--- config.mk ---
export PLATFORM = ihp-sg13g2
export DESIGN_NAME = crc_stream_engine
export DESIGN_NICKNAME = d
export VERILOG_FILES = /design/src/rtl/crc_stream_engine.sv
export SDC_FILE = /design/constraint.sdc
export NUM_CORES = 1
export LEC_CHECK = 0
export BUFFER_PORTS_ARGS = -buffer_cell sg13g2_buf_2
export CAP_MARGIN = 20
export CORE_ASPECT_RATIO = 0.7
export CORE_MARGIN = 35
export CORE_UTILIZATION = 45
export DETAILED_ROUTE_END_ITERATION = 8
export PLACE_DENSITY = 0.66
export SYNTH_ARGS = -nofsm -noshare
export SYNTH_HDL_FRONTEND = slang
export SYNTH_SLANG_ARGS = --single-unit
--- constraint.sdc ---
create_clock -name clk -period 2.6 [get_ports clk]
set_input_delay 0.13 -clock clk [delete_from_list [all_inputs] [get_ports clk]]
set_output_delay 0.13 -clock clk [all_outputs]
set_load 0.03 [all_outputs]
--- src/rtl/crc_stream_engine.sv ---
`default_nettype none
// ============================================================================
// Module      : crc_stream_engine
// Description : Streaming CRC engine that consumes DATA_W bits per accepted
//               beat. In generate mode the frame passes through and the CRC
//               is appended as trailing beats. In check mode the frame passes
//               through and the residue is tested for zero.
//               Optional feature macro: CRC_ERR_CNT_EN adds a saturating
//               err_cnt output that counts failed check-mode frames.
// Revision    : 1.0 - initial release
// ============================================================================
module crc_stream_engine #(
    parameter int               CRC_W   = 16,
    parameter logic [CRC_W-1:0] POLY    = 16'h1021,
    parameter logic [CRC_W-1:0] INIT    = 16'hFFFF,
    parameter int               DATA_W  = 8,
    parameter logic [CRC_W-1:0] XOR_OUT = 16'h0000
) (
    input  logic              clk,
    input  logic              rst,
    input  logic              sync,
    input  logic              mode,
    input  logic              s_valid,
    output logic              s_ready,
    input  logic [DATA_W-1:0] s_data,
    input  logic              s_last,
    output logic              m_valid,
    input  logic              m_ready,
    output logic [DATA_W-1:0] m_data,
    output logic              m_last,
    output logic [CRC_W-1:0]  crc,
    output logic              done,
    output logic              crc_ok
`ifdef CRC_ERR_CNT_EN
    ,
    output logic [15:0]       err_cnt
`endif
);

    localparam int NCHUNK = CRC_W / DATA_W;
    localparam int CNT_W  = (NCHUNK > 1) ? $clog2(NCHUNK) : 1;
    localparam logic [CNT_W-1:0] LAST_CNT = CNT_W'(NCHUNK - 1);
    localparam logic [CNT_W-1:0] ONE_CNT  = CNT_W'(1);

    localparam logic [1:0] ST_IDLE   = 2'd0;
    localparam logic [1:0] ST_FRAME  = 2'd1;
    localparam logic [1:0] ST_APPEND = 2'd2;

    generate
        if ((CRC_W % DATA_W) != 0) begin : g_bad_cfg
            $error("crc_stream_engine: CRC_W must be a multiple of DATA_W");
        end
    endgenerate

    // One MSB-first LFSR step per data bit, unrolled across the whole beat.
    function automatic logic [CRC_W-1:0] crc_step(input logic [CRC_W-1:0] c,
                                                  input logic [DATA_W-1:0] d);
        logic [CRC_W-1:0] r;
        logic             fb;
        r = c;
        for (int i = DATA_W - 1; i >= 0; i--) begin
            fb = r[CRC_W-1] ^ d[i];
            r  = r << 1;
            if (fb) r = r ^ POLY;
        end
        return r;
    endfunction

    logic [1:0]        state_q, state_d;
    logic [CRC_W-1:0]  crc_q, crc_d;
    logic              mode_q, mode_d;
    logic              rdy_q;
    logic [DATA_W-1:0] m_data_q, m_data_d;
    logic              m_valid_q, m_valid_d;
    logic              m_last_q, m_last_d;
    logic [CRC_W-1:0]  crc_out_q, crc_out_d;
    logic              done_q, done_d;
    logic              crc_ok_q, crc_ok_d;
    logic [CRC_W-1:0]  app_sh_q, app_sh_d;
    logic [CRC_W-1:0]  app_val_q, app_val_d;
    logic [CNT_W-1:0]  app_cnt_q, app_cnt_d;
`ifdef CRC_ERR_CNT_EN
    logic [15:0]       err_q, err_d;
`endif

    logic              w_out_free;
    logic              w_acc;
    logic              w_mode;
    logic [CRC_W-1:0]  w_crc_new;

    // The CRC register sits at INIT whenever the FSM is idle, so the
    // per-beat update never needs a separate frame-start path.
    assign w_out_free = !m_valid_q || m_ready;
    assign s_ready    = rdy_q && !sync && (state_q != ST_APPEND) && w_out_free;
    assign w_acc      = s_valid && s_ready;
    assign w_mode     = (state_q == ST_IDLE) ? mode : mode_q;
    assign w_crc_new  = crc_step(crc_q, s_data);

    assign m_valid = m_valid_q;
    assign m_data  = m_data_q;
    assign m_last  = m_last_q;
    assign crc     = crc_out_q;
    assign done    = done_q;
    assign crc_ok  = crc_ok_q;
`ifdef CRC_ERR_CNT_EN
    assign err_cnt = err_q;
`endif

    // Next-state logic: FSM, CRC update, output register and append shifter.
    always_comb begin
        state_d   = state_q;
        crc_d     = crc_q;
        mode_d    = mode_q;
        m_data_d  = m_data_q;
        m_valid_d = m_valid_q;
        m_last_d  = m_last_q;
        crc_out_d = crc_out_q;
        done_d    = 1'b0;
        crc_ok_d  = 1'b0;
        app_sh_d  = app_sh_q;
        app_val_d = app_val_q;
        app_cnt_d = app_cnt_q;
`ifdef CRC_ERR_CNT_EN
        err_d     = err_q;
`endif
        if (sync) begin
            state_d   = ST_IDLE;
            crc_d     = INIT;
            m_valid_d = 1'b0;
            m_last_d  = 1'b0;
`ifdef CRC_ERR_CNT_EN
            err_d     = 16'h0000;
`endif
        end else begin
            if (m_valid_q && m_ready) m_valid_d = 1'b0;
            if (w_acc) begin
                m_valid_d = 1'b1;
                m_data_d  = s_data;
                m_last_d  = 1'b0;
                if (state_q == ST_IDLE) mode_d = mode;
                if (!s_last) begin
                    state_d = ST_FRAME;
                    crc_d   = w_crc_new;
                end else if (!w_mode) begin
                    state_d   = ST_APPEND;
                    crc_d     = INIT;
                    app_sh_d  = w_crc_new ^ XOR_OUT;
                    app_val_d = w_crc_new ^ XOR_OUT;
                    app_cnt_d = '0;
                end else begin
                    state_d   = ST_IDLE;
                    crc_d     = INIT;
                    m_last_d  = 1'b1;
                    done_d    = 1'b1;
                    crc_ok_d  = (w_crc_new == '0);
                    crc_out_d = w_crc_new;
`ifdef CRC_ERR_CNT_EN
                    if ((w_crc_new != '0) && (err_q != 16'hFFFF)) err_d = err_q + 16'h0001;
`endif
                end
            end else if ((state_q == ST_APPEND) && w_out_free) begin
                m_valid_d = 1'b1;
                m_data_d  = app_sh_q[CRC_W-1 -: DATA_W];
                m_last_d  = 1'b0;
                app_sh_d  = app_sh_q << DATA_W;
                app_cnt_d = app_cnt_q + ONE_CNT;
                if (app_cnt_q == LAST_CNT) begin
                    m_last_d  = 1'b1;
                    done_d    = 1'b1;
                    crc_out_d = app_val_q;
                    state_d   = ST_IDLE;
                end
            end
        end
    end

    // State registers with asynchronous active-low reset.
    always_ff @(posedge clk or negedge rst) begin
        if (!rst) begin
            state_q   <= ST_IDLE;
            crc_q     <= INIT;
            mode_q    <= 1'b0;
            rdy_q     <= 1'b0;
            m_data_q  <= '0;
            m_valid_q <= 1'b0;
            m_last_q  <= 1'b0;
            crc_out_q <= '0;
            done_q    <= 1'b0;
            crc_ok_q  <= 1'b0;
            app_sh_q  <= '0;
            app_val_q <= '0;
            app_cnt_q <= '0;
`ifdef CRC_ERR_CNT_EN
            err_q     <= 16'h0000;
`endif
        end else begin
            state_q   <= state_d;
            crc_q     <= crc_d;
            mode_q    <= mode_d;
            rdy_q     <= 1'b1;
            m_data_q  <= m_data_d;
            m_valid_q <= m_valid_d;
            m_last_q  <= m_last_d;
            crc_out_q <= crc_out_d;
            done_q    <= done_d;
            crc_ok_q  <= crc_ok_d;
            app_sh_q  <= app_sh_d;
            app_val_q <= app_val_d;
            app_cnt_q <= app_cnt_d;
`ifdef CRC_ERR_CNT_EN
            err_q     <= err_d;
`endif
        end
    end

endmodule
`default_nettype wire

==> results.cfg, run 1 <==
[outcome]
status = complete, but fails checks
violations = max-fanout violations

[drt]
ant_nets = 0
drt_iter0_drc = 110
drc_errors = 0
num_vias = 2538
wirelength_mm = 13.3
wl_per_cell_um = 32.9
vias_per_cell = 6.27
firstDrtPassIters = 4

[placement]
dpl.hpwl_mm = 10.2
routabilityCongestion = 0.481
portBuffers = 43

[timing]
worstMarginPinSlew_ns = 0.402
finalCritPeriodShare_pct = 64.1
finalSetupViolations = 0
drv_fanout = 1
fin_setup_tns_ns = 0
rsz0062_at_grt = no
maxSlewHeadroom_pct = 84.0
clock.fmax_mhz = 600
finalHoldViolations = 0
post-route-min-period_ns = 1.67
fin_skew_ns = 0.00863
slew_violations = 0

[synthesis]
ys_seq_area_share_pct = 57.2
synth_seq_cells = 81
yosys.area.top_type = dfrbpq_1
yosysWarnings = 1
synth_top_area_share_pct = 57.2
synth-main-ff-cell = dfrbpq_1
syn_avg_cell_area_um2 = 22.0
syn-num-nets = 330
yosysUniqueCellTypes = 29
syn_area_um2 = 6940
ys_top_cells_by_area = dfrbpq_1, mux2_1, xnor2_1, a21o_1, o21ai_1
netlist_instances = 315

[critical_path]
crit_chain = nand2b_1 -> and4_1 -> buf_1 -> buf_1 -> nand2b_1 -> buf_1 -> o21ai_1
start_kind = register
worstPathRequired_ns = 2.76
critPathSlowestCell = nand2b_1
end_kind = register
path_common_cell = buf_1
crit_path_max_fanout = 8
path_class = reg2reg
cp.arrival_ns = 1.82
cpPeakStageDelay_ns = 0.28

[die]
io_pins = 44
rows = 26
die_h_um = 174
n_tap_cell = 0
coreArea_um2 = 14600
dieWidth_um = 218
initial_utilization_pct = 47.6
die-area_um2 = 38000

[final_layout]
fin_util_pct = 56.4
drive_gt1_share_pct = 16.3
regArea_um2 = 3970
area_growth_syn_to_layout_pct = 18.4
final.fill_count = 765
layout.nets = 407
num_antenna_cells = 0
multi_input_area_um2 = 2730

[power_and_ir_drop]
ir_drop_uv = 6780
p_per_area_nw_per_um2 = 545
p_leak_nw = 455

[cts]
cts_buffers = 17
cts_resized = 0
h-tree-depth = 4
clk_latency_ns = 0.30
cts_root_buf = buf_8
hold_buffers = 0
cts_tree = built
path_clk_slew_ns = 0.03
clk_path_buf_depth = 2
cts_setup_buffers = 0
cts.sinks = 81

[global_routing]
grt_max_degree = 17
grt_overflow_total = 0
grt_pass1_wl_mm = 20.3
grt_antenna_before_repair = 0
grt_pass1_vias = 2852
grt_use_total_pct = 4.76

[worst_hold_path]
hold_class = in2async

[flow_run]
drv_cap = 0
[layout make-up]
class	instances	share of cell area, %
clock buffers	17	9.11
clock inverters	15	0.993
inverters	12	0.795
multi-input cells	204	33.2
flip-flops and latches	81	48.3
tie cells	1	0.0883
repair buffers	75	7.57
[cell usage in the layout, fill, tap and decap left out, drive strengths merged]
master / count
a21oi: 2
nor4: 2
nand3: 2
inv: 27
nand2: 8
nand3b: 15
xnor2: 21
and4: 3
nand2b: 8
nor2b: 5
a21o: 23
nor2: 9
nor3: 2
mux2: 63
and2: 3
and3: 1
dfrbpq: 81
o21ai: 26
a22oi: 3
tiehi: 1
or3: 1
nand4: 2
buf: 92
xor2: 5
[synth_stat cells, drive strengths merged, types with 5 or more instances]
cell type   n
o21ai      26
inv        12
xnor2      21
nand3b     15
mux2       63
nand2       8
a21o       23
nor2b       5
xor2        5
nor2        9
nand2b      8
dfrbpq     81
buf        17
[final timing paths]
kind / startpoint / endpoint / slack (ns) / cells past startpoint
max in group asynchronous: rst / app_sh_q[8] / 1.68 / 4
worst min-delay path: rst / crc[8] / 0.07 / 1
worst min register to register: m_last / m_last / 0.30 / 2
min in group clk: sync / app_cnt_q / 0.08 / 3
worst max register to register: m_valid / crc_q[13] / 0.93 / 7
worst max-delay path: m_valid / crc_q[13] / 0.93 / 7
[routing by layer]
layer	vias up	global-route usage (%)	wire length, um
Metal3	32	8.40	6410
Metal2	1174	10.9	6780
Metal5	-	0	0
Metal4	0	0	133
Metal1	1332	-	-
[worst max-delay path, delay by kind of cell (launching register included)]
| family | cells | cell delay (ns) |
|---|---|---|
| flip-flops | 1 | 0.18 |
| buffers and inverters | 3 | 0.63 |
| AND/OR/NAND/NOR | 3 | 0.59 |
| AO/OA/AOI/OAI | 1 | 0.13 |
[power by group]
part           internal, mW  switching, mW
clock                 0.938          0.428
combinational         0.378          0.405
sequential             2.21          0.123
[cell families after synthesis]
group	Yosys count	share of synthesized area [%]
compound gates	54	8.49
xor+xnor	26	5.44
buf+inv	29	3.45
flops	81	57.2
mux	63	16.5
other cells	1	0.105
simple gates	61	8.81
[state kept, by name, indices dropped and copies added, names as in the netlist]
name       count
m_valid        1
crc_ok         1
app_cnt_q      1
done           1
m_data         8
crc_q         16
crc           16
state_q        2
mode_q         1
app_val_q     16
rdy_q          1
m_last         1
app_sh_q      16
[stage by stage]
stage / instances / hold slack, ns / total power, mW / instance area (um2) / setup slack [ns]
after global placement: 373 / 0.292 / 3.14 / 7390 / 0.930
final: 405 / 0.0728 / 4.48 / 8220 / 0.934
after CTS: 405 / 0.0600 / 4.53 / 8220 / 0.949
after global routing: 405 / 0.0634 / 4.65 / 8220 / 0.814
after floorplan: 315 / 0.227 / 2.86 / 6940 / 1.32
after detailed placement: 373 / 0.288 / 3.15 / 7390 / 0.918
Note: power is estimated with default switching activity, not from simulation.
==> run 2: changes to the inputs <==
==> constraint.sdc (replaced) <==
create_clock -name clk -period 1.7 [get_ports clk]
set_input_delay 0.085 -clock clk [delete_from_list [all_inputs] [get_ports clk]]
set_output_delay 0.085 -clock clk [all_outputs]
set_load 0.03 [all_outputs]
==> run 2 against run 1 <==
Sequential share of layout area down 0.67 points. Clock skew up 0.0014 ns. Utilization up 0.80 points. Hold slack worse by 0.014 ns. The run still ends with max-fanout violations unresolved. Cell count up 3.7%. Critical path depth unchanged. Setup slack worse by 0.70 ns. First-iteration DRC count up 12%. Highest routed layer is now Metal5. Power up 53%. Wire length up 1.8%. Sequential cell count unchanged.
==> results.cfg, run 2 (synthesis gave the netlist of run 1 again) <==
[timing]
finalHoldViolations = 0
maxSlewHeadroom_pct = 87.2
clock.fmax_mhz = 683
worstMarginPinSlew_ns = 0.322
fin_setup_tns_ns = 0
rsz0062_at_grt = no
finalCritPeriodShare_pct = 86.1
finalSetupViolations = 0
drv_fanout = 1
slew_violations = 0
fin_skew_ns = 0.0100
post-route-min-period_ns = 1.46

[outcome]
violations = max-fanout violations
status = complete, but fails checks

[power_and_ir_drop]
power_frac_comb_pct = 17.8
pwr-share-seq_pct = 52.0
p_per_area_nw_per_um2 = 824
ir_drop_uv = 8380
p_int_mw = 5.41
p_leak_nw = 453
switching_share_pct = 21.3
power.switching_mw = 1.46
p_clk_share_pct = 30.2

[final_layout]
num_antenna_cells = 0
stdcell_area_um2 = 8340
area_growth_syn_to_layout_pct = 20.1
final_cell_mix = dfrbpq_1, mux2_1, buf_2
multi_input_area_um2 = 2730
fin_cells = 420
drive_gt1_share_pct = 16.7
layout_commonest_cell = dfrbpq_1
layout.nets = 422
regArea_um2 = 3970
final.fill_count = 742

[global_routing]
grt_antenna_before_repair = 0
grt_pass1_wl_mm = 20.7
grt_use_total_pct = 4.85
grt_overflow_total = 0
grt_pass1_vias = 2960
grt_max_degree = 17

[placement]
dpl.hpwl_mm = 10.6
placed_area_um2 = 7470
portBuffers = 43
routabilityCongestion = 0.479
place_inst = 383

[drt]
vias_per_cell = 6.29
drc_errors = 0
drt_iter0_drc = 123
num_vias = 2642
ant_nets = 0
wl_per_cell_um = 32.3
firstDrtPassIters = 4
wirelength_mm = 13.6

[cts]
cts_buffers = 17
cts_root_buf = buf_8
cts_tree = built
path_clk_slew_ns = 0.03
clk_latency_ns = 0.30
cts.sinks = 81
cts_resized = 0
clk_path_buf_depth = 2
h-tree-depth = 4

[die]
dieWidth_um = 218
die_h_um = 174
initial_utilization_pct = 47.6
io_pins = 44
rows = 26
coreArea_um2 = 14600
die-area_um2 = 38000
n_tap_cell = 0

[critical_path]
end_kind = register
crit_path_max_fanout = 8
start_kind = register
path_class = reg2reg
worstPathRequired_ns = 1.88
cp.arrival_ns = 1.65
reg2reg_slack_ns = 0.24

[flow_run]
drv_cap = 0

[worst_hold_path]
hold_class = in2reg
## run 2: per-layer routing
| metal | track usage [%] | up-vias | wire [um] |
|---|---|---|---|
| Metal5 | 0 | - | 8 |
| Metal4 | 0 | 4 | 225 |
| Metal1 | - | 1364 | - |
| Metal3 | 9.10 | 36 | 6830 |
| Metal2 | 10.4 | 1238 | 6500 |
## run 2: path summary, 6_finish.rpt
| path | startpoint | to | cells past startpoint |
|---|---|---|---|
| hold / removal | s_last | crc_q[4] | 3 |
| hold reg to reg | m_last | m_last | 2 |
| max in group asynchronous | rst | app_sh_q[4] | 3 |
| min in group asynchronous | rst | app_val_q[10] | 2 |
| setup / recovery | m_valid | app_val_q[5] | 7 |
| setup reg to reg | m_valid | app_val_q[5] | 7 |
## run 2: power groups by stage
stage / combinational [mW] / clock, mW / sequential [mW]
floorplan: 0.596 / 0 / 3.77
global placement: 1.23 / 0 / 3.60
detailed placement: 1.23 / 0 / 3.60
CTS: 1.25 / 2.11 / 3.58
global route: 1.33 / 2.19 / 3.62
finish: 1.22 / 2.07 / 3.58
## run 2: final cells by class
cell class                      count  share of cell area (%)
Sequential cell                    81                    47.6
Multi-Input combinational cell    204                    32.7
Clock buffer                       17                    8.99
Timing Repair Buffer               90                    8.86
Clock inverter                     15                   0.979
Inverter                           12                   0.783
Tie cell                            1                  0.0871
## run 2: worst max-delay path, cell delays in order, from the launching register on
cell and delay, ns:
dfrbpq_1 0.18, nand2b_1 0.11, and4_1 0.23, nand3_1 0.21
buf_1 0.19, buf_1 0.20, nor2_1 0.13, a21o_1 0.10
## run 2: per-stage QoR
stage               hold slack, ns  utilization (%)  setup WS [ns]  power, mW
floorplan                    0.182                -          0.418       4.37
detailed placement           0.286             51.2         0.0974       4.84
global route                0.0544             57.2          0.143       7.14
global placement             0.291             51.2         0.0887       4.83
finish                      0.0585             57.2          0.236       6.87
CTS                         0.0482             56.9         0.0877       6.94
## run 2: repair_timing
item,CTS,global route
endpoints found under the hold margin,0,0
setup buffers,0,5
setup endpoints to repair,0,1
hold buffers,0,0
